### config.mk
export PLATFORM = asap7
export DESIGN_NAME = serial_subtractor8
export DESIGN_NICKNAME = d
export VERILOG_FILES = /design/src/rtl/serial_subtractor8.sv
export SDC_FILE = /design/constraint.sdc
export NUM_CORES = 1
export LEC_CHECK = 0
export BUFFER_PORTS_ARGS = -buffer_cell BUFx3_ASAP7_75t_R
export CAP_MARGIN = 20
export CORE_ASPECT_RATIO = 0.8
export CORE_UTILIZATION = 45
export CORNER = WC
export DETAILED_ROUTE_END_ITERATION = 12
export PLACE_DENSITY = 0.75
export SYNTH_ARGS = -nofsm -noshare
export SYNTH_HDL_FRONTEND = slang
export SYNTH_SLANG_ARGS = --single-unit
### constraint.sdc
# times in ps, capacitances in fF
create_clock -name clk -period 320 [get_ports clk]
set_clock_uncertainty 20 [all_clocks]
set_input_delay 48 -clock clk [delete_from_list [all_inputs] [get_ports clk]]
set_output_delay 48 -clock clk [all_outputs]
set_load 1 [all_outputs]
### src/rtl/serial_subtractor8.sv
// Bit-serial subtractor: one full-subtractor cell walks the operands LSB
// first and produces difference, borrow-out, overflow and zero flags.
//
// Ports:
//   clk   rising-edge clock
//   rst   synchronous active-high reset
//   start request, sampled only when not busy
//   Xi    minuend, latched on accepted start
//   Yi    subtrahend, latched on accepted start
//   B0    borrow-in, latched on accepted start
//   Di    registered difference
//   B8    unsigned borrow-out
//   V     signed overflow of X - Y
//   Z     difference is zero
//   busy  high while bits are being processed
//   done  one-cycle strobe when results update
module serial_subtractor8 #(
    parameter int WIDTH = 8
) (
    input  logic             clk,
    input  logic             rst,
    input  logic             start,
    input  logic [WIDTH-1:0] Xi,
    input  logic [WIDTH-1:0] Yi,
    input  logic             B0,
    output logic [WIDTH-1:0] Di,
    output logic             B8,
    output logic             V,
    output logic             Z,
    output logic             busy,
    output logic             done
);

    localparam int CW = (WIDTH > 1) ? $clog2(WIDTH) : 1;
    localparam logic [CW-1:0] LAST = CW'(WIDTH - 1);

    localparam logic [1:0] S_IDLE = 2'd0;
    localparam logic [1:0] S_RUN  = 2'd1;
    localparam logic [1:0] S_DONE = 2'd2;

    logic [1:0]       state_q, state_d;
    logic [WIDTH-1:0] xs_q, xs_d;
    logic [WIDTH-1:0] ys_q, ys_d;
    logic [WIDTH-1:0] acc_q, acc_d;
    logic             brw_q, brw_d;
    logic [CW-1:0]    cnt_q, cnt_d;
    logic             xm_q, xm_d;
    logic             ym_q, ym_d;
    logic [WIDTH-1:0] di_q, di_d;
    logic             b8_q, b8_d;
    logic             v_q, v_d;
    logic             z_q, z_d;
    logic             busy_q, busy_d;
    logic             done_q, done_d;

    // Full-subtractor cell on the current LSBs
    logic             bit_d;
    logic             brw_nx;
    logic [WIDTH-1:0] acc_nx;

    always_comb begin
        bit_d  = xs_q[0] ^ ys_q[0] ^ brw_q;
        brw_nx = (~xs_q[0] & ys_q[0])
               | (~(xs_q[0] ^ ys_q[0]) & brw_q);
        // Difference bits enter at the MSB and slide down,
        // so after WIDTH shifts bit 0 sits at position 0.
        acc_nx = {bit_d, acc_q[WIDTH-1:1]};
    end

    always_comb begin
        state_d = state_q;
        xs_d    = xs_q;
        ys_d    = ys_q;
        acc_d   = acc_q;
        brw_d   = brw_q;
        cnt_d   = cnt_q;
        xm_d    = xm_q;
        ym_d    = ym_q;
        di_d    = di_q;
        b8_d    = b8_q;
        v_d     = v_q;
        z_d     = z_q;
        busy_d  = busy_q;
        done_d  = 1'b0;

        case (state_q)
            S_RUN: begin
                acc_d = acc_nx;
                brw_d = brw_nx;
                xs_d  = {1'b0, xs_q[WIDTH-1:1]};
                ys_d  = {1'b0, ys_q[WIDTH-1:1]};
                cnt_d = cnt_q + CW'(1);
                if (cnt_q == LAST) begin
                    di_d    = acc_nx;
                    b8_d    = brw_nx;
                    // bit_d is the result MSB on the final step
                    v_d     = (xm_q != ym_q) && (bit_d != xm_q);
                    z_d     = (acc_nx == '0);
                    state_d = S_DONE;
                    busy_d  = 1'b0;
                    done_d  = 1'b1;
                end
            end
            default: begin
                // IDLE and DONE both accept a new request;
                // from DONE this gives back-to-back operation.
                if (start) begin
                    xs_d    = Xi;
                    ys_d    = Yi;
                    brw_d   = B0;
                    xm_d    = Xi[WIDTH-1];
                    ym_d    = Yi[WIDTH-1];
                    acc_d   = '0;
                    cnt_d   = '0;
                    state_d = S_RUN;
                    busy_d  = 1'b1;
                end else begin
                    state_d = S_IDLE;
                end
            end
        endcase
    end

    always_ff @(posedge clk) begin
        if (rst) begin
            state_q <= S_IDLE;
            xs_q    <= '0;
            ys_q    <= '0;
            acc_q   <= '0;
            brw_q   <= 1'b0;
            cnt_q   <= '0;
            xm_q    <= 1'b0;
            ym_q    <= 1'b0;
            di_q    <= '0;
            b8_q    <= 1'b0;
            v_q     <= 1'b0;
            z_q     <= 1'b0;
            busy_q  <= 1'b0;
            done_q  <= 1'b0;
        end else begin
            state_q <= state_d;
            xs_q    <= xs_d;
            ys_q    <= ys_d;
            acc_q   <= acc_d;
            brw_q   <= brw_d;
            cnt_q   <= cnt_d;
            xm_q    <= xm_d;
            ym_q    <= ym_d;
            di_q    <= di_d;
            b8_q    <= b8_d;
            v_q     <= v_d;
            z_q     <= z_d;
            busy_q  <= busy_d;
            done_q  <= done_d;
        end
    end

    assign Di   = di_q;
    assign B8   = b8_q;
    assign V    = v_q;
    assign Z    = z_q;
    assign busy = busy_q;
    assign done = done_q;

endmodule

# After elaboration in Yosys (flattened, before gate mapping)
# Index checks and enable logic that the tools add are counted.
dict set report word_totals {
  word_cells 55
  regBits 45
}
dict set report classes {
  add_sub_neg 1
  n_mux 17
  n_reduce_logical 8
  bitwise 8
  n_eq_ne 5
}
# cell n
set ops {}
lappend ops {{$mux W7} 4}
lappend ops {{$mux W8} 2}
lappend ops {{$logic_not A8 Y1} 1}
lappend ops {{$mux W1} 7}
lappend ops {{$mux W3} 2}
lappend ops {{$reduce_and A2 Y1} 3}
lappend ops {{$mux W2} 2}
lappend ops {{$reduce_or A2 Y1} 2}
lappend ops {{$add A3 B1 Y3 const B} 1}
lappend ops {{$eq A3 B3 Y1 const B} 1}
lappend ops {{$not A1 Y1} 3}
lappend ops {{$and A1 B1 Y1} 2}
lappend ops {{$eq A2 B1 Y1 const B} 1}
lappend ops {{$ne A1 B1 Y1} 2}
lappend ops {{$ne A2 B2 Y1 const B} 1}
lappend ops {{$reduce_bool A2 Y1} 1}
lappend ops {{$xor A1 B1 Y1} 2}
lappend ops {{$logic_and A1 B1 Y1} 1}
lappend ops {{$or A1 B1 Y1} 1}

# Logic depth before layout (Yosys ltp)
# Gate-level depths: netlist of run 1.
dict set report logic_depth {
  word_depth 5
  mapped_depth 6
  mapped_depth_nobuf 6
}

# Least setup slack after synthesis of run 1
# No wires, ideal clock.
dict set report synth_path {
  path_type {flip-flop to flip-flop}
  start {reg ys_q[0]}
  end {reg z_q (netlist: Z)}
  arrival_time_ps 314.9
  setup_slack_ps -42.9
  synth_period_minus_slack_ps 362.9
  t_required_ps 271.9
  stages_incl_launch_ff 6
  path_cell_list {DFFHQNx1 -> INVx1 -> FAx1 -> INVx1 -> AND5x1 -> AO21x2}
}
dict set report synth_between {
  elab_chain_cells 3
}
# item line
set synth_lines {}
lappend synth_lines {{from (decl)} 43} ;# logic [WIDTH-1:0] ys_q, ys_d;
lappend synth_lines {{from (signal assigned)} 143} ;# ys_q <= ys_d;
lappend synth_lines {{$xor A1 B1 Y1 (2 in series)} 62} ;# bit_d = xs_q[0] ^ ys_q[0] ^ brw_q;
lappend synth_lines {{net bit_d} 57} ;# logic bit_d;
lappend synth_lines {{$logic_not A8 Y1} 98} ;# z_d = (acc_nx == '0);
lappend synth_lines {{to (signal assigned)} 152} ;# z_q <= z_d;
lappend synth_lines {{to (decl)} 52} ;# logic z_q, z_d;
# The timed path passes the listed nets, and every way through them passes these cells.
# A chain may end at the register's enable or synchronous reset.

# Final worst setup path of run 1
dict set report layout_path {
  start {reg brw_q}
  end {reg v_q (netlist: V)}
}
dict set report layout_between {
  elab_chain_cells 3
}
# item line
set layout_lines {}
lappend layout_lines {{from (decl)} 45} ;# logic brw_q, brw_d;
lappend layout_lines {{from (signal assigned)} 145} ;# brw_q <= brw_d;
lappend layout_lines {{$xor A1 B1 Y1} 62}
lappend layout_lines {{net bit_d} 57}
lappend layout_lines {{$ne A1 B1 Y1} 97} ;# v_d = (xm_q != ym_q) && (bit_d != xm_q);
lappend layout_lines {{$logic_and A1 B1 Y1} 97}
lappend layout_lines {{to (signal assigned)} 151} ;# v_q <= v_d;
lappend layout_lines {{to (decl)} 51} ;# logic v_q, v_d;
# The timed path passes the listed nets, and every way through them passes these cells.

==> results.yml, run 1 <==
synthesis:
  synth.largest_area_cell: "DFFHQNx1"
  async_reset_ff_share_pct: 0
  ys_seq_area_share_pct: 45.0
  synth.avg_cell_area_sq_um: 0.144
  synth_cell_types: 28
  ys_seq_elements: 44
  syn-instance-count: 198
  synth_area_leaders: "DFFHQNx1 45%, AOI211x1 9.2%, OA211x2 7.0%"
  synth-main-ff-cell: "DFFHQNx1"
  syn_area_sq_um: 28.5
  syn_nets: 219
  ys_warn_count: 1
  synth_top_area_share_pct: 45.0
placement:
  dp_cells: 289
  place_area_sq_um: 33.6
  hpwlAfterDp_um: 353
  port-buffer-count: 32
  gp_congestion: 0.511
  place_ws_ps: -63.9
clock_network:
  cts_max_level: 2
  cts_tree: "done"
  numCtsBuffers: 5
  clockBufferDepth: 2
  clock_latency_ps: 85
  path_clk_slew_ps: 68
  clock-sinks: 44
  ctsRootBufferMaster: "BUFx2"
global_routing:
  grt_usage_pct: 6.33
  grt_max_degree: 22
  grt_pass1_wl_um: 824
  overflow: 0
  grt_pass1_vias: 1869
sta:
  slew_headroom_pct: 42.8
  hold_viol_final: 0
  fmax_ghz: 2.60
  setup_viol: 11
  fin_tns_setup_ps: -245
  layout_min_cycle_time_ps: 384
  setup_slack_ps: -64.1
  rsz0062_at_grt: "true"
  tightest_slew_ps: 183
  post-route-period-util_pct: 120
  whs_ps: 4.55
  final_max_slew_viol_count: 0
critical_path:
  r2r_setup_slack_ps: -64
  crit_slowest_cell: "DFFHQNx1"
  crit_path_max_fanout: 2
  crit_family: "flip-flops"
  worstReg2RegEnd: "V"
  max_stage_delay_ps: 97
  end_kind: "flip-flop"
  cp.arrival_ps: 433
  required_ps: 369
  crit_type: "flip-flop to flip-flop"
  r2r_cells: 6
  crit_buf_inv: 2
  cp_cell_sequence: "INVx2 > FAx1 > BUFx2 > OR3x1 > AO21x1 > OAI21x1"
  startpoint_type: "flip-flop"
  reg2reg_from: "brw_q"
run_status:
  violations: "setup timing"
  outcome: "complete, but fails checks"
floorplan:
  initial_core_util_pct: 45.9
  die_area_sq_um: 99.4
  die_w_um: 10.9
  rows: 26
  ios: 33
  coreArea_sq_um: 62.2
  die_h_um: 9.12
hold_path:
  holdPathStages: 4
  whs_endpoint: "acc_q[7]"
  hold_class: "primary input to flip-flop"
  worstHoldStart: "rst"
detailed_routing:
  dr.first_iter.drc_count: 48
  ant_nets: 0
  wirelength_um: 507
  post_drt_wl_per_cell_um: 1.57
  via_count: 2043
  drc: 0
  avgViaCountPerCell: 6.33
  first_pass_iters: 2
power_and_ir_drop:
  p_per_area_mw_per_mm2: 7430
  p_leak_nw: 451
  ir_drop_mv: 3.30
finish:
  final_area_sq_um: 36.9
  final_cells: 323
  syn_to_final_growth_pct: 29.5
  n_antenna_cell: 0
  layout-drive-gt1-share_pct: 44.6
  nets: 291
flow_run:
  cap_violations: 0
-- power breakdown --
part           switching, mW  internal, mW  leakage, nW
clock network         0.0420        0.0485         19.9
logic                 0.0210        0.0244          315
registers            0.00390         0.134          117
total                 0.0669         0.207          451
-- layout by cell type (no fill, tap or decap), types with 8 or more instances in the layout --
master	count
AOI211x1	15
AOI21x1	10
BUFx2	39
BUFx3	38
BUFx6f	8
DFFHQNx1	44
INVx1	19
NAND2x1	17
OA211x2	17
OAI22x1	9
OR3x1	18
-- worst max-delay path by stage --
stage	startpoint	to	cells past startpoint
floorplan	brw_q	V	6
global placement	brw_q	V	6
detailed placement	brw_q	V	6
CTS	ys_q[0]	V	6
global route	brw_q	Z	5
finish	brw_q	V	6
-- sequential cells by signal, indices dropped and copies added (netlist names) --
register  cells
V             1
Di            8
Z             1
done          1
state_q       2
cnt_q         3
ys_q          8
busy          1
B8            1
acc_q         7
xm_q          1
xs_q          8
brw_q         1
ym_q          1
-- worst register-to-register path, stage delays in order (launching register included) --
cell	delay, ps
DFFHQNx1	97
INVx2	19
FAx1	95
BUFx2	48
OR3x1	41
AO21x1	36
OAI21x1	13
-- through the flow --
stage	total power, mW	util [%]
3_5_place_dp	0.183	54.0
2_1_floorplan	0.172	-
3_3_place_gp	0.182	54.0
6_report	0.274	59.4
4_1_cts	0.272	58.3
5_1_grt	0.281	59.4
-- kinds of logic after synthesis --
family          count (synthesis)  share of synthesized area (%)
compound gates                 63                           29.6
simple gates                   49                           15.7
flops                          44                           45.0
buf+inv                        41                           9.05
fa+ha+maj                       1                          0.716
-- synth_stat cells (all sizes together), types with 3 or more instances --
| library cell | number |
|---|---|
| DFFHQN | 44 |
| INV | 25 |
| NAND2 | 18 |
| OR3 | 18 |
| OA211 | 17 |
| BUF | 16 |
| AOI211 | 15 |
| AOI21 | 10 |
| OAI22 | 9 |
| AO21 | 6 |
| NOR2 | 5 |
| AND3 | 3 |
| OA21 | 3 |
-- per-layer routing --
layer	wire, um	vias up	share of wire, %	track usage (%)
M4	32	22	6.3	1.87
M1	-	830	-	-
M5	19	0	3.7	2.62
M3	217	93	43	10.6
M6	0	0	0	0
M2	238	1098	47	16.1
M7	0	-	0	0
-- cell type report --
type / instances / area [sq um]
repair buffers: 80 / 6.97
clock buffers: 7 / 1.01
fillers: 318 / 25.2
multi-input cells: 114 / 13.3
flip-flops and latches: 44 / 12.8
well taps: 52 / 1.52
inverters: 25 / 1.21
clock inverters: 1 / 0.0729
-- timing repair --
item | 4_1_cts | 5_1_grt
hold buffers | 20 | 0
setup buffers | 0 | 5
gates resized for setup | 3 | 8
pin swaps | 4 | 5
setup endpoints to repair | 19 | 35
endpoints found under the hold margin | 25 | 0
cloned | 0 | 1
No activity file was read; power rests on OpenSTA's default activity.
==> run 2, diff against run 1 <==
--- a/config.mk
+++ b/config.mk
@@ -12,6 +12,8 @@
 export CORNER = WC
 export DETAILED_ROUTE_END_ITERATION = 12
 export PLACE_DENSITY = 0.75
+export REMOVE_ABC_BUFFERS = 1
+export SKIP_CTS_REPAIR_TIMING = 1
 export SYNTH_ARGS = -nofsm -noshare
 export SYNTH_HDL_FRONTEND = slang
 export SYNTH_SLANG_ARGS = --single-unit
==> run 2 against run 1 <==
Net effect:
- the flow still finishes with violations (setup timing)
- worst hold slack gained 1.6 ps
- via count grew 5.2%
- register-to-register slack lost 3 ps
- count of clock-buffer cells in the layout is the same
==> results.yml, run 2 (synthesized netlist as in run 1, its figures left out) <==
run_status:
  outcome: "complete, but fails checks"
  violations: "setup timing"
finish:
  syn_to_final_growth_pct: 31.5
  regArea_sq_um: 12.8
  nets: 302
  multi_input_area_sq_um: 13.5
  layout-drive-gt1-share_pct: 46.1
  layout_common_cells: "46 x BUFx2, 44 x DFFHQNx1, 40 x BUFx3"
  n_antenna_cell: 0
  layout_commonest_cell: "BUFx2"
  fin_util_pct: 60.3
  fillers: 314
detailed_routing:
  wirelength_um: 541
  ant_nets: 0
  dr.first_iter.drc_count: 34
  first_pass_iters: 4
  post_drt_wl_per_cell_um: 1.62
  drc: 0
  via_count: 2149
  avgViaCountPerCell: 6.43
clock_network:
  cts_tree: "done"
  numCtsBuffers: 5
  clock-sinks: 44
  clockBufferDepth: 2
  clock_latency_ps: 87
  ctsRootBufferMaster: "BUFx2"
  cts_max_level: 2
  path_clk_slew_ps: 64
placement:
  port-buffer-count: 32
  gp_congestion: 0.517
  hpwlAfterDp_um: 365
power_and_ir_drop:
  p_per_area_mw_per_mm2: 7020
  ir_drop_mv: 1.96
  p_leak_nw: 456
flow_run:
  cap_violations: 0
global_routing:
  grt_pass1_vias: 1842
  grt_pass1_wl_um: 840
  grt_max_degree: 20
  overflow: 0
  grt_usage_pct: 6.45
critical_path:
  startpoint_type: "flip-flop"
  crit_path_max_fanout: 4
  crit_buf_inv: 2
  end_kind: "flip-flop"
  cp_cell_sequence: "INVx2 > FAx1 > INVx1 > AND5x1 > AO21x2"
  max_stage_delay_ps: 98
  r2r_setup_slack_ps: -67
  required_ps: 368
  crit_family: "flip-flops"
  critical_path_cell_count: 5
  crit_type: "flip-flop to flip-flop"
  cp.arrival_ps: 436
  crit_slowest_cell: "DFFHQNx1"
  r2r_cells: 5
sta:
  final_max_slew_viol_count: 0
  fmax_ghz: 2.58
  slew_headroom_pct: 62.9
  setup_viol: 28
  rsz0062_at_grt: "true"
  whs_ps: 6.17
  post-route-period-util_pct: 121
  fin_tns_setup_ps: -576
  setup_slack_ps: -67.3
  layout_min_cycle_time_ps: 387
  tightest_slew_ps: 119
  hold_viol_final: 0
hold_path:
  holdPathStages: 4
  hold_class: "primary input to flip-flop"
floorplan:
  ios: 33
  initial_core_util_pct: 45.9
  die_w_um: 10.9
  rows: 26
  coreArea_sq_um: 62.2
  die_h_um: 9.12
  die_area_sq_um: 99.4
## run 2: changes by cell type in the layout (fill, tap and decap cells not counted), sizes merged
cell / change
NAND2: +1
BUF: +9
AND2: +1
## run 2: final timing paths
path / end / start
max reg2reg: Z / brw_q
min reg2reg: ys_q[2] / ys_q[3]
min: xs_q[6] / rst
max: Z / brw_q
## run 2: per-stage QoR
stage / cell area [sq um] / setup slack (ps) / total power [mW] / cells
after floorplan: 27.1 / -77.3 / 0.166 / 182
final: 37.5 / -67.3 / 0.263 / 334
after detailed placement: 33.7 / -62.3 / 0.182 / 291
after CTS: 34.5 / -71.6 / 0.255 / 299
after global routing: 37.5 / -80.8 / 0.270 / 334
after global placement: 33.7 / -52.3 / 0.181 / 291
## run 2: final cells by class
type | count | share of cell area (%)
Multi-Input combinational cell | 116 | 36.0
Clock inverter | 1 | 0.272
Clock buffer | 7 | 2.06
Inverter | 25 | 3.19
Sequential cell | 44 | 34.2
Timing Repair Buffer | 89 | 20.2
Tap cell | 52 | 4.04
## run 2: power by group
group	leakage, nW	switching [mW]	internal (mW)	total (mW)
combinational	324	0.0214	0.0253	0.0470
sequential	117	0.00398	0.134	0.138
clock	15.0	0.0431	0.0349	0.0781
## run 2: worst min-delay path, stage by stage
cell      delay, ps
BUFx2            19
BUFx3            30
BUFx2            31
AOI211x1         13
## run 2: routing by layer
| layer | GRT usage (%) | wire [um] |
|---|---|---|
| M2 | 16.1 | 241 |
| M3 | 10.8 | 234 |
| M4 | 2.90 | 49 |
| M5 | 1.96 | 15 |
| M6 | 0 | 0 |
| M7 | 0 | 0 |
==> run 3, diff against run 2 <==
--- a/config.mk
+++ b/config.mk
@@ -11,7 +11,7 @@
 export CORE_UTILIZATION = 45
 export CORNER = WC
 export DETAILED_ROUTE_END_ITERATION = 12
-export PLACE_DENSITY = 0.75
+export PLACE_DENSITY = 0.8
 export REMOVE_ABC_BUFFERS = 1
 export SKIP_CTS_REPAIR_TIMING = 1
 export SYNTH_ARGS = -nofsm -noshare
==> run 3 against run 2 <==
Net effect:
- the run still ends with setup timing unresolved
- count of clock-buffer cells in the layout decreased by 2
- cell area fell by 1.5%
- cell count is 1.8% lower
- core utilization decreased by 0.91 points
- first-iteration DRC count up 91%
- sequential share of layout area rose by 0.53 points
- combinational power increased by 2%
- worst hold slack better by 5.1 ps
- maximum frequency is 0.59% higher
- largest power group unchanged
==> results.yml, run 3 (synthesized netlist as in run 1, its figures left out) <==
run_status:
  outcome: "complete, but fails checks"
  violations: "setup timing"
sta:
  fmax_ghz: 2.60
  post-route-period-util_pct: 120
  setup_viol: 26
  layout_min_cycle_time_ps: 385
  setup_slack_ps: -65.0
  whs_ps: 11.3
  rsz0062_at_grt: "true"
  slew_headroom_pct: 65.2
  tightest_slew_ps: 111
  hold_viol_final: 0
  final_max_slew_viol_count: 0
  fin_tns_setup_ps: -444
critical_path:
  worstReg2RegEnd: "V"
  cp_cell_sequence: "INVx2 > FAx1 > BUFx2 > OR3x1 > AO21x1 > OAI21x1"
  crit_path_max_fanout: 2
  cp.arrival_ps: 426
  reg2reg_from: "brw_q"
  r2r_cells: 6
  end_kind: "flip-flop"
  r2r_setup_slack_ps: -65
  max_stage_delay_ps: 97
  cp-endpoint: "V"
  startpoint_type: "flip-flop"
  crit_type: "flip-flop to flip-flop"
  crit_slowest_cell: "DFFHQNx1"
  crit_start: "brw_q"
  required_ps: 361
finish:
  layout_commonest_cell: "DFFHQNx1"
  nets: 297
  n_antenna_cell: 0
  syn_to_final_growth_pct: 29.6
  layout-drive-gt1-share_pct: 45.3
  layout_common_cells: "44 x DFFHQNx1, 42 x BUFx2, 39 x BUFx3"
  final_cells: 328
power_and_ir_drop:
  switching_share_pct: 27.3
  ir_drop_mv: 1.66
  switching_power_mw: 0.0657
  intPower_mw: 0.175
  pwr-share-seq_pct: 57.3
  clkPwrFrac_pct: 22.8
  finalPower_mw: 0.241
  power_frac_comb_pct: 19.8
  p_leak_nw: 443
  p_per_area_mw_per_mm2: 6520
detailed_routing:
  wl_m4_um: 39
  drc: 0
  m3_length_um: 234
  first_pass_iters: 4
  m2_length_um: 213
  ant_nets: 0
  avgViaCountPerCell: 6.33
  dr.first_iter.drc_count: 65
  post_drt_wl_per_cell_um: 1.54
  wirelength_um: 505
  via_count: 2077
placement:
  gp_congestion: 0.514
  dp_cells: 291
  place_ws_ps: -58.7
  hpwlAfterDp_um: 355
  port-buffer-count: 32
global_routing:
  overflow: 0
  grt_pass1_vias: 1834
  grt_usage_pct: 6.15
  grt_pass1_wl_um: 812
  grt_max_degree: 20
floorplan:
  initial_core_util_pct: 45.9
  ios: 33
  die_area_sq_um: 99.4
  rows: 26
  die_h_um: 9.12
  die_w_um: 10.9
  coreArea_sq_um: 62.2
clock_network:
  clock-sinks: 44
  path_clk_slew_ps: 63
  clock_latency_ps: 82
  cts_max_level: 2
  cts_tree: "done"
  ctsRootBufferMaster: "BUFx2"
  clockBufferDepth: 2
  numCtsBuffers: 5
hold_path:
  hold_class: "primary input to flip-flop"
  worstHoldStart: "Yi[7]"
flow_run:
  cap_violations: 0
## run 3: cell type report
cell class / instances / area, sq um
inverters: 25 / 1.20
fillers: 303 / 25.2
well taps: 52 / 1.52
clock buffers: 5 / 0.365
repair buffers: 84 / 7.28
multi-input cells: 116 / 13.6
flip-flops and latches: 44 / 12.8
clock inverters: 2 / 0.146
## run 3: power by group through the flow
stage	sequential [mW]	combinational [mW]	clock, mW
2_1_floorplan	0.143	0.0222	0
3_3_place_gp	0.143	0.0383	0
3_5_place_dp	0.143	0.0385	0
4_1_cts	0.138	0.0388	0.0556
5_1_grt	0.139	0.0500	0.0590
6_report	0.138	0.0478	0.0550
## run 3: per-stage QoR
stage               utilization [%]  area [sq um]
global placement               54.1          33.6
detailed placement             54.1          33.6
global route                   59.4          36.9
CTS                            54.9          34.1
finish                         59.4          36.9
floorplan                         -          27.1
## run 3: worst min-delay path by stage
stage,endpoint,slack [ps],cells after the start
final,ym_q,11,3
after global routing,ym_q,5,3
after CTS,xs_q[4],-41,2
after detailed placement,B8,58,1
after global placement,V,57,1
after floorplan,acc_q[1],19,1
## run 3: worst max-delay path, delay by kind of cell, from the launching register on
family	cells	cell delay [ps]
compound gates	2	48
flops	1	97
fa+ha+maj	1	95
simple gates	1	41
buf+inv	2	63
## run 3: metal layers
metal,track usage (%),part of all wire (%),vias up
M2,15.1,42,1111
M7,0,0,-
M6,0,0,0
M3,10.9,46,102
M4,1.99,7.7,21
M1,-,-,843
M5,2.12,3.6,0
